[src/rtl/leaf_feeder_p4.sv]
// Splits an incoming beat stream into sorted runs and steers each run to one of four leaf FIFOs.
// Latency: zero (data and write enable are combinational from i_data/i_valid); o_run_done lags sel advance by one cycle.
// Backpressure: o_ready drops while the selected leaf is full or a terminator is pending; full on other leaves never stalls.
// Optional LEAF_FEEDER_TERM_EN: append an all-zero terminator beat to each closed run.
module leaf_feeder_p4 #(
    parameter int DATA_WIDTH = 128,
    parameter int RUN_LEN    = 16
) (
    input  logic                      i_clk,
    input  logic                      i_rst_n,
    input  logic [2*DATA_WIDTH-1:0]   i_data,
    input  logic                      i_valid,
    output logic                      o_ready,
    input  logic                      i_flush,
    input  logic [3:0]                i_leaf_full,
    output logic [3:0]                o_leaf_write,
    output logic [2*DATA_WIDTH-1:0]   o_leaf_data,
    output logic [1:0]                o_leaf_sel,
    output logic                      o_run_done
);

    localparam int CW = $clog2(RUN_LEN);

    typedef enum logic {
        STREAM = 1'b0,
        TERM   = 1'b1
    } state_t;

    state_t          state, state_nxt;
    logic [1:0]      sel;
    logic [CW-1:0]   beat_cnt;
    logic            adv_q;
    logic            run_done_q;

    logic            full_sel;
    logic            ready;
    logic            xfer;
    logic            last_beat;
    logic            flush_acc;
    logic            close_run;
    logic            term_wr;
    logic            sel_adv;
    logic            wr_en;

    always_comb begin
        full_sel  = i_leaf_full[sel];
        ready     = i_rst_n && (state == STREAM) && !full_sel;
        xfer      = ready && i_valid;
        last_beat = (beat_cnt == CW'(RUN_LEN - 1));
        // A flush only closes a run that has something in it and loses to a real transfer.
        flush_acc = i_rst_n && (state == STREAM) && i_flush && !xfer && (beat_cnt != '0);
        close_run = (xfer && last_beat) || flush_acc;
        term_wr   = 1'b0;
        state_nxt = state;
`ifdef LEAF_FEEDER_TERM_EN
        if ((state == STREAM) && close_run) begin
            state_nxt = TERM;
        end
        if ((state == TERM) && i_rst_n && !full_sel) begin
            term_wr   = 1'b1;
            state_nxt = STREAM;
        end
        sel_adv = term_wr;
`else
        sel_adv = close_run;
`endif
        wr_en = xfer || term_wr;
    end

    assign o_ready      = ready;
    assign o_leaf_write = wr_en ? (4'b0001 << sel) : 4'b0000;
    assign o_leaf_data  = xfer ? i_data : '0;
    assign o_leaf_sel   = sel;
    assign o_run_done   = run_done_q;

    always_ff @(posedge i_clk or negedge i_rst_n) begin
        if (!i_rst_n) begin
            state      <= STREAM;
            sel        <= 2'd0;
            beat_cnt   <= '0;
            adv_q      <= 1'b0;
            run_done_q <= 1'b0;
        end else begin
            state <= state_nxt;
            if (close_run) begin
                beat_cnt <= '0;
            end else if (xfer) begin
                beat_cnt <= beat_cnt + CW'(1);
            end
            if (sel_adv) begin
                sel <= sel + 2'd1;
            end
            // Done pulse trails the visible sel change by one cycle.
            adv_q      <= sel_adv;
            run_done_q <= adv_q;
        end
    end

endmodule

[config.mk]
export PLATFORM = ihp-sg13g2
export DESIGN_NAME = leaf_feeder_p4
export DESIGN_NICKNAME = d
export VERILOG_FILES = /design/src/rtl/leaf_feeder_p4.sv
export SDC_FILE = /design/constraint.sdc
export NUM_CORES = 1
export LEC_CHECK = 0
export ABC_CLOCK_PERIOD_IN_PS = 1600
export BUFFER_PORTS_ARGS = -buffer_cell sg13g2_buf_4
export CORE_AREA = 22 22 161 164
export CTS_CLUSTER_SIZE = 4
export DETAILED_ROUTE_END_ITERATION = 7
export DIE_AREA = 0 0 183 186
export HOLD_SLACK_MARGIN = 0.03
export PLACE_DENSITY = 0.78
export SLEW_MARGIN = 20
export SYNTH_ARGS = -nofsm -noshare
export SYNTH_HDL_FRONTEND = slang
export SYNTH_SLANG_ARGS = --single-unit
[constraint.sdc]
create_clock -name i_clk -period 1.6 [get_ports i_clk]
set_clock_uncertainty 0.05 [all_clocks]
set_input_delay 0.24 -clock i_clk [delete_from_list [all_inputs] [get_ports i_clk]]
set_output_delay 0.24 -clock i_clk [all_outputs]
set_load 0.02 [all_outputs]
==> key figures <==
Yosys
  • YS warnings: 1
  • Post-synthesis xor/xnor area fraction: 0.675%
  • Post-synthesis cell area: 4300 um^2
  • Dominant cells by area after synthesis: and2_1 (54%), buf_16 (23%), dfrbpq_1 (9.1%)
  • Cell taking the most area after synthesis: and2_1
  • Compound-Gate Fraction of Synth Area: 1.94%
  • Yosys cell types: 24
  • Post-Synthesis Cells: 339
  • Simple-gate share of the synthesized area: 59.6%
  • Mux contribution to synthesized area: 2.53%
  • Yosys top cell area share: 54.2%
  • Main combinational cell family by area after synthesis: simple AND/OR/NAND/NOR gates
  • Register area share after synthesis: 9.11%
  • Post-Syn Area per Cell: 12.7 um^2
  • Yosys reg bits: 8
  • Syn nets: 603

Place
  • Post-DP Area: 11,300 um^2
  • DP HPWL: 32,400 um
  • # port buffers: 527
  • Gpl congestion: 0.716
  • Inst Count DP: 892

Setup path
  • Worst-path maximum fanout: 8
  • Crit Path Class: register to output pin
  • Crit path largest cell delay: 0.20 ns
  • Reg-to-Reg Start: o_leaf_sel[1]
  • CP max-delay cell: dfrbpq_2
  • Most common cell on crit path: buf_4
  • R2r endpoint: adv_q
  • CP required: 1.31 ns
  • R2R setup slack: 0.49 ns
  • Crit-path cells: mux2_1 > or3_1 > nand2_2 > buf_8 > buf_4 > buf_4 > and2_2 > buf_4
  • Worst EP arrival: 1.24 ns
  • Startpoint Class: register
  • Crit end category: output pin
  • R2R depth: 6

Finish
  • Multi-input logic area: 2790 um^2
  • Commonest cells after routing, fill and taps aside: buf_4 (538), and2_1 (254), buf_8 (22)
  • Layout cell share with drive strength beyond 1: 64.8%
  • Area growth syn-to-layout: 173%
  • Non-Filler Instances: 897
  • Seq. cell area: 396 um^2
  • Commonest non-fill, non-tap cell in the layout: buf_4
  • Final core utilization: 60.6%
  • Filler cell count: 1,037
  • Design area: 11,800 um^2
  • ANT cells: 0
  • Final Net Count: 1,163

Detailed routing
  • Wire length on Metal4: 729 um
  • Drt wl/cell: 38.1 um
  • Post-Route WL: 34,200 um
  • Metal2 wire length: 18,900 um
  • Post-route ant nets: 0
  • Metal3 Wirelength: 14,300 um
  • Vias: 4,195
  • First-pass detailed-route iteration total: 4
  • Initial DRC Count: 182
  • Drt drc: 0
  • Vias/cell: 4.68

Min path
  • Worst hold path class: register to register
  • Hold Path End: o_run_done
  • Hold Path Depth: 0
  • Hold Crit Start: adv_q

Floorplanning
  • Die height: 186 um
  • # Taps: 0
  • Die area: 34,000 um^2
  • Placement Rows: 37
  • Die width: 183 um
  • Initial Util: 22.2%
  • Io pins: 528
  • Core area: 19,400 um^2

STA
  • F_max: 654 MHz
  • Max-fanout violation count: 0
  • Max-slew violations: 0
  • Worst rel slew slack: 91.4%
  • Hold Vio Cnt, Final: 0
  • Post-layout min period: 1.53 ns
  • Final setup TNS: 0 ns
  • Unrepaired setup endpoints after global routing: true
  • Final setup vio count: 0
  • Worst-margin pin slew: 0.214 ns
  • Final Cycle Share: 95.5%

GRT
  • Total track usage: 12.8%
  • Pin count of the biggest net entering global routing: 9
  • Initial antenna violation count: 0
  • First-pass GRT wire length: 44,200 um
  • Vias in the first global route: 4,522
  • GRT overflow: 0

Flow run
  • Max_cap viols: 0

Power and ir drop
  • Internal power: 2.06 mW
  • Sw power: 1.32 mW
  • Clk pwr share: 5.7%
  • Gate power share: 81.6%
  • Net Sw Frac: 39.0%
  • Part of the power in registers: 12.7%
  • Pwr Density: 288 nW/um^2
  • Worst vdd ir: 5.54 mV
  • Leak pwr: 644 nW

Clock tree
  • CTS tree: built
  • Clk slew on worst S/H paths: 0.02 ns
  • CTS sink count: 8
  • Root Buffer: buf_8
  • Clock H-tree levels: 1
  • Num CTS Buffers: 3
  • CTS Hold Bufs: 0
  • Clock latency on the worst-skew pair: 0.12 ns
  • Max clock buf depth: 2

Status
  • Status: finished clean
-- final cells by class --
| type | count | share of cell area [%] |
|---|---|---|
| repair buffers | 585 | 72.2 |
| multi-input cells | 299 | 23.8 |
| flip-flops and latches | 8 | 3.36 |
| clock buffers | 3 | 0.602 |
| inverters | 2 | 0.0926 |
-- power groups by stage --
stage	registers, mW	logic [mW]	clock network (mW)
6_report	0.431	2.76	0.192
5_1_grt	0.436	2.90	0.201
4_1_cts	0.431	2.60	0.195
3_5_place_dp	0.431	2.56	0
3_3_place_gp	0.427	2.55	0
2_1_floorplan	0.433	1.49	0
-- how the worst max path moves through the flow --
stage	from	endpoint	slack, ns	cells past startpoint
2_1_floorplan	o_leaf_sel[1]	o_leaf_data[100]	0.19	7
3_3_place_gp	i_leaf_full[2]	o_leaf_data[153]	0.04	9
3_5_place_dp	o_leaf_sel[1]	o_leaf_data[153]	0.005	8
4_1_cts	o_leaf_sel[1]	o_leaf_data[12]	-0.02	8
5_1_grt	o_leaf_sel[1]	o_leaf_data[76]	-0.01	8
6_report	o_leaf_sel[1]	o_leaf_data[76]	0.07	8
-- synth_stat cells --
master      n
a21o_1      2
a21oi_1     1
a22oi_1     2
and2_1    257
and4_1      1
buf_16     22
buf_2       5
buf_8       3
dfrbpq_1    8
inv_1       2
mux2_1      6
nand2_1     5
nand2_2     1
nand2b_1    2
nand3_1     2
nor2_1      6
nor2b_1     1
nor3_1      3
nor4_1      1
o21ai_1     3
or2_1       2
or3_1       1
or4_1       1
xnor2_1     2
-- sequential cells by signal, summed over array words and instances (netlist names) --
name	cells
beat_cnt	4
o_run_done	1
adv_q	1
o_leaf_sel	2
-- cell families (layout without fill, tap and decap cells) --
logic type	after synthesis	after routing
and+or+nand+nor	283	283
buffers and inverters	32	590
AOI/OAI and AO/OA	8	8
DFF	8	8
muxes	6	6
xor gates and xnor gates	2	2
-- timing repair --
action | CTS | global route
pin swaps | 0 | 3
setup buffers | 0 | 2
gates resized for setup | 20 | 49
setup endpoints to repair | 169 | 201
endpoints found under the hold margin | 0 | 0
-- critical path, delay by kind of cell, from the launching register on --
family        cells  cell delay (ns)
flops             1             0.20
buf+inv           4             0.40
mux               1             0.18
simple gates      3             0.33
-- layer usage --
layer   vias up  share of wire, %  global-route usage, %
Metal4       12               2.1                  0.705
Metal2     1987                55                   32.0
Metal3       56                42                   19.6
Metal5        -               1.0                  0.528
Metal1     2140                 -                      -
-- stage by stage --
step | setup slack, ns | hold WS (ns) | total power [mW]
3_5_place_dp | 0.00514 | 0.138 | 2.99
3_3_place_gp | 0.0436 | 0.134 | 2.97
5_1_grt | -0.0123 | 0.148 | 3.53
2_1_floorplan | 0.190 | 0.134 | 1.92
4_1_cts | -0.0168 | 0.144 | 3.23
6_report | 0.0714 | 0.143 | 3.38
(Power assumes the default switching activity.)
